--- src/rtl/shared_inc_sched.sv ---
// Round-robin scheduler sharing one W-bit incrementer (operand + INC, carry kept)
// among N requesters; one op at a time through IDLE -> EXEC -> RESP.
module shared_inc_sched #(
  parameter int             N   = 4,
  parameter int             W   = 2,
  parameter logic [W-1:0]   INC = W'(1)
) (
  input  logic               clk,
  input  logic               rst,
  input  logic [N-1:0]       req,
  input  logic [N*W-1:0]     operand,
  output logic [N-1:0]       gnt,
  output logic [N-1:0]       done,
  output logic [N*(W+1)-1:0] result,
  output logic               busy
);

  localparam int IW = (N > 1) ? $clog2(N) : 1;

  typedef enum logic [1:0] {
    IDLE = 2'd0,
    EXEC = 2'd1,
    RESP = 2'd2
  } state_t;

  state_t        state;
  logic [IW-1:0] ptr;
  logic [IW-1:0] idx;

  logic [IW-1:0] sel;
  logic [IW-1:0] cand;
  logic          found;
  logic [W:0]    add_a;
  logic [W:0]    add_b;
  logic [W:0]    sum;
  logic [IW-1:0] ptr_next;

  function automatic logic [N-1:0] onehot(input logic [IW-1:0] i);
    logic [N-1:0] v;
    v    = '0;
    v[i] = 1'b1;
    return v;
  endfunction

  // Round-robin pick: first requester at or after ptr, wrapping modulo N.
  always_comb begin
    sel   = '0;
    cand  = '0;
    found = 1'b0;
    for (int i = 0; i < N; i++) begin
      cand = IW'((int'(ptr) + i) % N);
      if (!found && req[cand]) begin
        sel   = cand;
        found = 1'b1;
      end
    end
  end

  // The single shared adder; only meaningful while in EXEC.
  always_comb begin
    add_a = {1'b0, operand[idx*W +: W]};
    add_b = {1'b0, INC};
    sum   = add_a + add_b;
  end

  assign ptr_next = (idx == IW'(N - 1)) ? '0 : idx + 1'b1;

  // NOTE: sequential state uses non-blocking assignments only, so every flop
  // samples the pre-edge values regardless of statement order.
  always_ff @(posedge clk or posedge rst) begin
    if (rst) begin
      state  <= IDLE;
      ptr    <= '0;
      idx    <= '0;
      gnt    <= '0;
      done   <= '0;
      busy   <= 1'b0;
      // NOTE: the result registers are flops, not RAM, so clearing them in
      // reset is cheap and gives a defined value before the first op.
      result <= '0;
    end else begin
      case (state)
        IDLE: begin
          if (found) begin
            state <= EXEC;
            idx   <= sel;
            gnt   <= onehot(sel);
            busy  <= 1'b1;
          end
        end
        EXEC: begin
          result[idx*(W+1) +: W+1] <= sum;
          gnt   <= '0;
          done  <= onehot(idx);
          state <= RESP;
        end
        RESP: begin
          done  <= '0;
          ptr   <= ptr_next;
          busy  <= 1'b0;
          state <= IDLE;
        end
        default: begin
          state <= IDLE;
          gnt   <= '0;
          done  <= '0;
          busy  <= 1'b0;
        end
      endcase
    end
  end

endmodule
--- config.mk ---
export PLATFORM = ihp-sg13g2
export DESIGN_NAME = shared_inc_sched
export DESIGN_NICKNAME = d
export VERILOG_FILES = /design/src/rtl/shared_inc_sched.sv
export SDC_FILE = /design/constraint.sdc
export NUM_CORES = 1
export LEC_CHECK = 0
export BUFFER_PORTS_ARGS = -buffer_cell sg13g2_buf_4
export CAP_MARGIN = 20
export CORE_UTILIZATION = 47
export DETAILED_ROUTE_END_ITERATION = 7
export GPL_ROUTABILITY_DRIVEN = 1
export PLACE_DENSITY = 0.76
export SLEW_MARGIN = 15
export SYNTH_ARGS = -nofsm -noshare
export SYNTH_HDL_FRONTEND = slang
export SYNTH_SLANG_ARGS = --single-unit
--- constraint.sdc ---
create_clock -name clk -period 0.98 [get_ports clk]
set_clock_uncertainty 0.05 [all_clocks]
set_input_delay 0.196 -clock clk [delete_from_list [all_inputs] [get_ports clk]]
set_output_delay 0.196 -clock clk [all_outputs]
set_load 0.1 [all_outputs]
==> metrics.log, run 1 <==
INFO  metric status = complete, no violations
INFO  metric grt_util_metal4 = 0%
INFO  metric timing.rr.end = result[11]
INFO  metric cts_tree = built
INFO  metric setup_repair_after_global_routing_missed_its_margin = no
INFO  metric grt_pass1_vias = 1057
INFO  metric ys_seq_area_share = 58.5%
INFO  metric cts.path.max_buffers = 2
INFO  metric grt_overflow = 0
INFO  metric layout.cells.most_common = sg13g2_buf_4
INFO  metric crit_buf_inv = 1
INFO  metric post-route-cell-area = 2960 um^2
INFO  metric crit_path_cell_trace = mux4_1 > buf_4 > and2_1 > mux2_1
INFO  metric root_buf_cell = sg13g2_buf_2
INFO  metric grt_antenna_before_repair = 0
INFO  metric synth-compound-area-share = 11.5%
INFO  metric parity_gate_share_of_the_synthesized_area_counting_xor_and_xnor_cells = 3.21%
INFO  metric synth_comb_area_leader = simple AND/OR/NAND/NOR gates
INFO  metric postCtsHoldBufs = 0
INFO  metric drtIter0Drc = 43
INFO  metric layout_common_cells = sg13g2_buf_4, sg13g2_dfrbpq_1, sg13g2_o21ai_1
INFO  metric clock.fmax = 1090 MHz
INFO  metric cellPowerDensity = 1830 nW/um^2
INFO  metric cp-endpoint = result[11]
INFO  metric critPathMaxFanout = 7
INFO  metric grt_util_metal3 = 8.98%
INFO  metric p_int = 3.14 mW
INFO  metric clk_pin_slew_worst_paths = 80 ps
INFO  metric swShare = 42.1%
INFO  metric clock-sinks = 27
INFO  metric cp-end-kind = register
INFO  metric cap_viol_max_count = 0
INFO  metric synth-seq-cells = 27
INFO  metric fp.coreArea = 4440 um^2
INFO  metric setup.worst_path.class = register to register
INFO  metric area_leader_netlist = sg13g2_dfrbpq_1
INFO  metric seqCellArea = 1330 um^2
INFO  metric number_of_buffers_created_by_cts = 5
INFO  metric global_route_track_usage_on_metal2 = 15.4%
INFO  metric crit_share_post_route = 93.8%
INFO  metric start_kind = register
INFO  metric hold_slack = 72.7 ps
INFO  metric cp_num_cells = 4
INFO  metric detail_route.drc_violations = 0
INFO  metric fp.dieArea = 10900 um^2
INFO  metric worst_setup_path_startpoint = idx[0]
INFO  metric drv_fanout = 0
INFO  metric dpl_cell_area = 2880 um^2
INFO  metric p_sw = 2.28 mW
INFO  metric well_tap_count = 0
INFO  metric slowest_delay = 230 ps
INFO  metric worst_ir_drop_vdd = 17.2 mV
INFO  metric ioPinCount = 35
INFO  metric total_leakage_power = 112 nW
INFO  metric cpMaxStageDelayCell = sg13g2_dfrbpq_2
INFO  metric initial_utilization = 50.9%
INFO  metric drt-pass1-iter-count = 4
INFO  metric post_synth_instance_area = 2260 um^2
INFO  metric grt_first_pass_wirelength = 6790 um
INFO  metric worst-r2r-cell-count = 4
INFO  metric finalWorstPathRequiredPeriod = 919 ps
INFO  metric worst_skew_late_latency = 210 ps
INFO  metric synth_simple_gate_area_share = 16.1%
INFO  metric final_max_slew_viol_count = 0
INFO  metric critical_path.reg2reg.startpoint = idx[0]
INFO  metric rows = 17
INFO  metric synth.area.mux_share = 6.66%
INFO  metric timing_hold_violations_final = 0
INFO  metric cp.arrival = 970 ps
INFO  metric ant_nets = 0
INFO  metric timing.slew.headroom = 93.2%
INFO  metric globalplace.congestion = 0.545
INFO  metric reg2reg_setup_slack = 60 ps
INFO  metric hp-class = input port to register
INFO  metric avgSynthCellArea = 19.8 um^2
INFO  metric share_of_cells_above_drive_strength_1 = 32.8%
INFO  metric comb_power_share = 50.0%
INFO  metric critical-path-top-delay-family = multiplexers
INFO  metric timing_worst_slew_pin_value = 172 ps
INFO  metric floorplan.die.width = 104 um
INFO  metric drt-total-wl = 4260 um
INFO  metric fill_cells = 220
INFO  metric sequentialPowerShare = 43.9%
INFO  metric floorplan.die.height = 104 um
INFO  metric busiest_layer = Metal2
INFO  metric synth-warning-count = 1
INFO  metric groute.usage.overall = 5.88%
INFO  metric grt_max_degree = 9
INFO  metric flow.area_growth_from_synthesis = 31.0%
INFO  metric synth.top_cells.by_area = sg13g2_dfrbpq_1, sg13g2_o21ai_1, sg13g2_a21oi_1, sg13g2_mux2_1, sg13g2_nor2_1
INFO  metric net_count_synth = 128
INFO  metric nNetsFinal = 189
INFO  metric clkPwrFrac = 6.1%
INFO  metric antenna-diode-count = 0
INFO  metric synth_top_area_share = 58.5%
INFO  metric setup_violations_final = 0
INFO  metric htreeDepth = 2
INFO  metric syn_inst = 114
INFO  metric numPortBuffers = 34
INFO  metric cp_data_required_time = 1030 ps
INFO  metric wl_per_cell = 24.5 um
INFO  metric dp.final_hpwl = 3490 um
INFO  metric route.detailed.vias_per_inst = 5.94
INFO  metric yosys.cell_types.count = 25
INFO  metric routed-via-count = 1033
INFO  metric multiInputGateArea = 860 um^2
## per-layer routing
layer   vias to the layer above  wire (um)
Metal5                        -         12
Metal4                        2         61
Metal3                       12       1830
Metal2                      480       2350
Metal1                      539          -
## power by group through the flow
stage / Clock [mW] / Combinational [mW] / Sequential [mW]
after CTS: 0.338 / 2.70 / 2.38
after floorplan: 0 / 0.758 / 3.59
after detailed placement: 0 / 2.66 / 2.41
after global placement: 0 / 2.63 / 2.39
final: 0.333 / 2.71 / 2.38
after global routing: 0.381 / 2.85 / 2.42
## sequential cells by signal, summed over array words and instances (netlist names)
signal	flops
result	12
done	4
gnt	4
idx	2
ptr	2
state	2
busy	1
## worst min path at each step
stage	depth (start not counted)	start	end	slack, ps
floorplan	1	operand[0]	result[0]	220
global placement	2	result[7]	result[7]	230
detailed placement	2	result[7]	result[7]	230
CTS	2	operand[0]	result[0]	70
global route	2	operand[6]	result[9]	60
finish	2	operand[0]	result[0]	70
## stage by stage
step | cells | utilization [%] | setup WS [ps] | TNS [ps] | power (mW)
floorplan | 114 | - | 10.8 | 0 | 4.35
global route | 174 | 66.7 | 7.42 | 0 | 5.66
finish | 174 | 66.7 | 61.0 | 0 | 5.42
global placement | 167 | 64.8 | 22.3 | 0 | 5.02
CTS | 174 | 66.3 | 0.350 | 0 | 5.41
detailed placement | 167 | 64.8 | -16.6 | -33.6 | 5.08
## cell families (layout without fill, tap and decap cells)
logic type | after synthesis | after routing
buffers and inverters | 9 | 69
AOI/OAI and AO/OA | 27 | 27
and+or+nand+nor | 39 | 39
DFF | 27 | 27
xor gates and xnor gates | 5 | 5
muxes | 7 | 7
## synthesized netlist by cell type
cell	instances
sg13g2_a21o_1	3
sg13g2_a21oi_1	8
sg13g2_a221oi_1	1
sg13g2_and2_1	3
sg13g2_buf_1	1
sg13g2_buf_16	1
sg13g2_dfrbpq_1	27
sg13g2_inv_1	7
sg13g2_mux2_1	4
sg13g2_mux2_2	2
sg13g2_mux4_1	1
sg13g2_nand2_1	8
sg13g2_nand2b_1	3
sg13g2_nand3_1	4
sg13g2_nand3b_1	2
sg13g2_nor2_1	9
sg13g2_nor2b_1	2
sg13g2_nor3_1	1
sg13g2_nor4_2	2
sg13g2_o21ai_1	15
sg13g2_or2_1	3
sg13g2_or3_1	1
sg13g2_or4_1	1
sg13g2_xnor2_1	4
sg13g2_xor2_1	1
## layout make-up
class / instances / area share, %
Clock buffer: 5 / 1.53
Clock inverter: 1 / 0.184
Inverter: 7 / 1.29
Multi-Input combinational cell: 78 / 29.0
Sequential cell: 27 / 44.7
Timing Repair Buffer: 56 / 23.3
## repair_timing
item | 4_1_cts | 5_1_grt
setup buffers | 1 | 0
gates resized for setup | 0 | 8
endpoints found under the setup margin | 8 | 14
pin swaps | 0 | 2
hold endpoints to repair | 0 | 0
No activity file was read; power rests on OpenSTA's default activity.
==> run 2, diff against run 1 <==
- ABC_CLOCK_PERIOD_IN_PS: not set -> 800
- clock period: 0.98 -> 0.8 ns (I/O delays scaled with it)
==> metrics.log, run 2 (same netlist as run 1, synthesis figures left out) <==
INFO  metric status = finished with violations
INFO  metric violated_checks = negative setup slack
INFO  metric drt-pass1-iter-count = 4
INFO  metric timing_hold_violations_final = 0
INFO  metric grt_antenna_before_repair = 0
INFO  metric multiInputGateArea = 896 um^2
INFO  metric slowest_delay = 250 ps
INFO  metric setup_violations_final = 24
INFO  metric grt_util_metal4 = 0%
INFO  metric root_buf_cell = sg13g2_buf_2
INFO  metric flow.area_growth_from_synthesis = 53.8%
INFO  metric grt_first_pass_wirelength = 7910 um
INFO  metric fill_cells = 158
INFO  metric timing_worst_slew_pin_value = 197 ps
INFO  metric htreeDepth = 2
INFO  metric worst_ir_drop_vdd = 29.7 mV
INFO  metric antenna-diode-count = 0
INFO  metric postCtsHoldBufs = 0
INFO  metric timing.final.ws_setup = -187 ps
INFO  metric ant_nets = 0
INFO  metric dp.final_hpwl = 3670 um
INFO  metric cp_data_required_time = 840 ps
INFO  metric crit_path_cell_trace = nand3b_1 > buf_1 > nor2_2 > mux2_1
INFO  metric post-route-cell-area = 3480 um^2
INFO  metric total_leakage_power = 100 nW
INFO  metric floorplan.die.width = 104 um
INFO  metric cpMaxStageDelayCell = sg13g2_dfrbpq_2
INFO  metric floorplan.die.height = 104 um
INFO  metric detail_route.drc_violations = 0
INFO  metric timing.slew.headroom = 92.2%
INFO  metric cap_viol_max_count = 0
INFO  metric well_tap_count = 0
INFO  metric cp-end-kind = register
INFO  metric max_flop_register = result
INFO  metric finalWorstPathRequiredPeriod = 987 ps
INFO  metric clock.fmax = 1010 MHz
INFO  metric worst_skew_late_latency = 210 ps
INFO  metric grt_overflow = 0
INFO  metric critical-path-top-delay-family = simple AND/OR/NAND/NOR gates
INFO  metric numPortBuffers = 34
INFO  metric final_max_slew_viol_count = 0
INFO  metric cts.path.max_buffers = 2
INFO  metric cellPowerDensity = 2250 nW/um^2
INFO  metric layout.cells.most_common = sg13g2_buf_1
INFO  metric grt_util_metal3 = 9.28%
INFO  metric crit_buf_inv = 1
INFO  metric drtIter0Drc = 94
INFO  metric groute.usage.overall = 6.67%
INFO  metric routed-via-count = 1160
INFO  metric drt-total-wl = 5160 um
INFO  metric flip_flop_count_of_the_largest_register_after_layout = 12
INFO  metric hp-class = input port to register
INFO  metric setup.worst_path.class = register to register
INFO  metric cp.arrival = 1030 ps
INFO  metric largest_registers = result x12, done x4, gnt x4
INFO  metric layout_common_cells = sg13g2_buf_1, sg13g2_buf_8, sg13g2_dfrbpq_2
INFO  metric route.detailed.vias_per_inst = 5.77
INFO  metric worst_setup_path_startpoint = state[0]
INFO  metric fin_setup_tns = -2750 ps
INFO  metric cts_tree = built
INFO  metric wl_per_cell = 25.7 um
INFO  metric nNetsFinal = 214
INFO  metric seqCellArea = 1360 um^2
INFO  metric share_of_cells_above_drive_strength_1 = 42.3%
INFO  metric grt_pass1_vias = 1166
INFO  metric globalplace.congestion = 0.528
INFO  metric critical_path.reg2reg.startpoint = state[0]
INFO  metric hold_slack = 48.4 ps
INFO  metric start_kind = register
INFO  metric fp.coreArea = 4440 um^2
INFO  metric critPathMaxFanout = 4
INFO  metric drv_fanout = 0
INFO  metric crit_share_post_route = 123%
INFO  metric number_of_buffers_created_by_cts = 5
INFO  metric clk_pin_slew_worst_paths = 90 ps
INFO  metric grt_max_degree = 9
INFO  metric clock-sinks = 27
INFO  metric ioPinCount = 35
INFO  metric hold_path.startpoint = operand[0]
INFO  metric initial_utilization = 50.9%
INFO  metric rows = 17
INFO  metric global_route_track_usage_on_metal2 = 18.6%
INFO  metric fp.dieArea = 10900 um^2
INFO  metric dp_cells = 178
INFO  metric busiest_layer = Metal2
INFO  metric final-instance-count-excl-fill = 201
INFO  metric setup_repair_after_global_routing_missed_its_margin = yes
INFO  metric dpl_cell_area = 2960 um^2
[run 2: power by group]
group          switching (mW)  internal [mW]  total [mW]
clock network           0.279          0.158       0.436
registers               0.376           2.73        3.10
logic                    2.48           1.82        4.30
total                    3.14           4.70        7.84
[run 2: path summary, 6_finish.rpt]
kind	cells past startpoint	slack, ps	endpoint
max	4	-190	result[11]
min	2	50	result[0]
max reg2reg	4	-190	result[11]
min reg2reg	2	260	busy
max in group asynchronous	3	350	done[2]
min in group asynchronous	2	130	result[3]
[run 2: cell type report]
| type | count | area share [%] |
|---|---|---|
| sequential | 27 | 38.9 |
| clock inverter | 1 | 0.156 |
| inverter | 7 | 1.20 |
| clock buffer | 7 | 1.72 |
| timing repair buffer | 81 | 32.2 |
| multi-input combinational | 78 | 25.8 |
[run 2: routing by layer]
layer	wire (um)	share of wire (%)	vias up
Metal5	0	0	-
Metal4	253	4.9	2
Metal3	1900	37	46
Metal2	3010	58	525
Metal1	-	-	587
[run 2: timing repair]
action	in CTS	in global routing
resized for setup	27	30
endpoints found under the setup margin	36	46
pin swaps	17	11
setup buffers	10	5
[run 2: stage by stage]
stage	utilization (%)	worst slack, ps	total power [mW]
final	78.3	-187	7.84
after global routing	78.3	-243	8.16
after CTS	73.1	-137	7.25
after detailed placement	66.6	-169	6.39
after global placement	66.6	-129	6.30
after floorplan	-	-150	5.34
==> run 3, diff against run 2 <==
- CORE_ASPECT_RATIO: not set -> 1.1
==> metrics.log, run 3 (same netlist as run 1, synthesis figures left out) <==
INFO  metric busiest_layer = Metal2
INFO  metric grt_pass1_vias = 1091
INFO  metric route.detailed.vias_per_inst = 5.47
INFO  metric ant_nets = 0
INFO  metric grt_util_metal4 = 0%
INFO  metric cts.path.max_buffers = 2
INFO  metric post-route-cell-area = 3430 um^2
INFO  metric grt_util_metal3 = 8.20%
INFO  metric nNetsFinal = 211
INFO  metric detail_route.drc_violations = 0
INFO  metric share_of_cells_above_drive_strength_1 = 38.9%
INFO  metric timing.slew.headroom = 92.6%
INFO  metric violated_checks = negative setup slack
INFO  metric initial_utilization = 50.6%
INFO  metric drt-pass1-iter-count = 4
INFO  metric global_route_track_usage_on_metal2 = 17.1%
INFO  metric grt_max_degree = 9
INFO  metric timing_worst_slew_pin_value = 186 ps
INFO  metric seqCellArea = 1350 um^2
INFO  metric routed-via-count = 1084
INFO  metric timing.final.ws_setup = -227 ps
INFO  metric grt_first_pass_wirelength = 6980 um
INFO  metric drv_fanout = 0
INFO  metric dp.final_hpwl = 3540 um
INFO  metric globalplace.congestion = 0.547
INFO  metric fp.coreArea = 4470 um^2
INFO  metric layout.cells.most_common = sg13g2_buf_1
INFO  metric flow.area_growth_from_synthesis = 51.8%
INFO  metric numPortBuffers = 34
INFO  metric largest_registers = result x12, done x4, gnt x4
INFO  metric cap_viol_max_count = 0
INFO  metric status = finished with violations
INFO  metric critical_path.reg2reg.startpoint = idx[0]
INFO  metric flip_flop_count_of_the_largest_register_after_layout = 12
INFO  metric rows = 18
INFO  metric fin_setup_tns = -3720 ps
INFO  metric critPathMaxFanout = 4
INFO  metric antenna-diode-count = 0
INFO  metric drt-total-wl = 4720 um
INFO  metric floorplan.die.height = 108 um
INFO  metric groute.usage.overall = 5.92%
INFO  metric ioPinCount = 35
INFO  metric number_of_buffers_created_by_cts = 5
INFO  metric floorplan.die.width = 101 um
INFO  metric clock.fmax = 973 MHz
INFO  metric max_flop_register = result
INFO  metric start_kind = register
INFO  metric hold_slack = 50.8 ps
INFO  metric multiInputGateArea = 875 um^2
INFO  metric setup.worst_path.class = register to register
INFO  metric setup_violations_final = 25
INFO  metric total_leakage_power = 101 nW
INFO  metric clock-sinks = 27
INFO  metric post_place_worst_slack = -148 ps
INFO  metric worst_skew_late_latency = 210 ps
INFO  metric timing_hold_violations_final = 0
INFO  metric finalPower = 7.67 mW
INFO  metric cp-end-kind = register
INFO  metric final_max_slew_viol_count = 0
INFO  metric well_tap_count = 0
INFO  metric htreeDepth = 2
INFO  metric wl_per_cell = 23.8 um
INFO  metric worst_ir_drop_vdd = 18.4 mV
INFO  metric postCtsHoldBufs = 0
INFO  metric cp_data_required_time = 850 ps
INFO  metric fill_cells = 180
INFO  metric worst_setup_path_startpoint = idx[0]
INFO  metric cp.arrival = 1080 ps
INFO  metric cts_tree = built
INFO  metric layout_common_cells = sg13g2_buf_1, sg13g2_buf_8, sg13g2_buf_4
INFO  metric fp.dieArea = 10900 um^2
INFO  metric hold_path.startpoint = operand[0]
INFO  metric hp-class = input port to register
INFO  metric cellPowerDensity = 2230 nW/um^2
INFO  metric grt_antenna_before_repair = 0
INFO  metric root_buf_cell = sg13g2_buf_2
INFO  metric grt_overflow = 0
INFO  metric crit_share_post_route = 128%
INFO  metric finalWorstPathRequiredPeriod = 1030 ps
INFO  metric dpl_cell_area = 3000 um^2
INFO  metric drtIter0Drc = 28
INFO  metric setup_repair_after_global_routing_missed_its_margin = yes
INFO  metric clk_pin_slew_worst_paths = 90 ps
run 3: changes by cell type in the layout (fill, tap and decap cells not counted), sizes merged:
cell | before | now
buf | 88 | 85
run 3: final timing paths:
check | end | slack [ps] | depth (start not counted)
min | result[0] | 50 | 2
min reg2reg | result[6] | 260 | 2
max | result[2] | -230 | 5
max reg2reg | result[2] | -230 | 5
max in group asynchronous | busy | 310 | 3
min in group asynchronous | ptr[1] | 160 | 2
run 3: area by class of cell:
cell class / count / area share, %
Clock buffer: 7 / 1.74
Sequential cell: 27 / 39.2
Timing Repair Buffer: 78 / 32.3
Multi-Input combinational cell: 78 / 25.5
Clock inverter: 1 / 0.158
Inverter: 7 / 1.16
run 3: metrics by stage:
step | instances | util [%]
2_1_floorplan | 114 | -
3_3_place_gp | 182 | 67.0
3_5_place_dp | 182 | 67.0
4_1_cts | 193 | 71.2
5_1_grt | 198 | 76.8
6_report | 198 | 76.8
run 3: power by group:
group	switching, mW	internal (mW)
Sequential	0.365	2.70
Clock	0.282	0.158
Combinational	2.39	1.77
Total	3.04	4.63
run 3: what timing repair did:
item                                    in CTS  in global routing
endpoints found under the setup margin      35                 45
resized for setup                           14                 29
pin swaps                                    3                  6
setup buffers                                3                  5
run 3: per-layer routing:
layer | wire length [um] | share of wire, %
Metal5 | 0 | 0
Metal4 | 48 | 1.0
Metal3 | 1800 | 38
Metal2 | 2870 | 61
run 3: worst max-delay path, cell delays in order, from the launching register on:
cell             delay [ps]
sg13g2_dfrbpq_2         230
sg13g2_buf_2             90
sg13g2_buf_8             70
sg13g2_nor4_2           200
sg13g2_buf_2            130
sg13g2_mux2_1           150
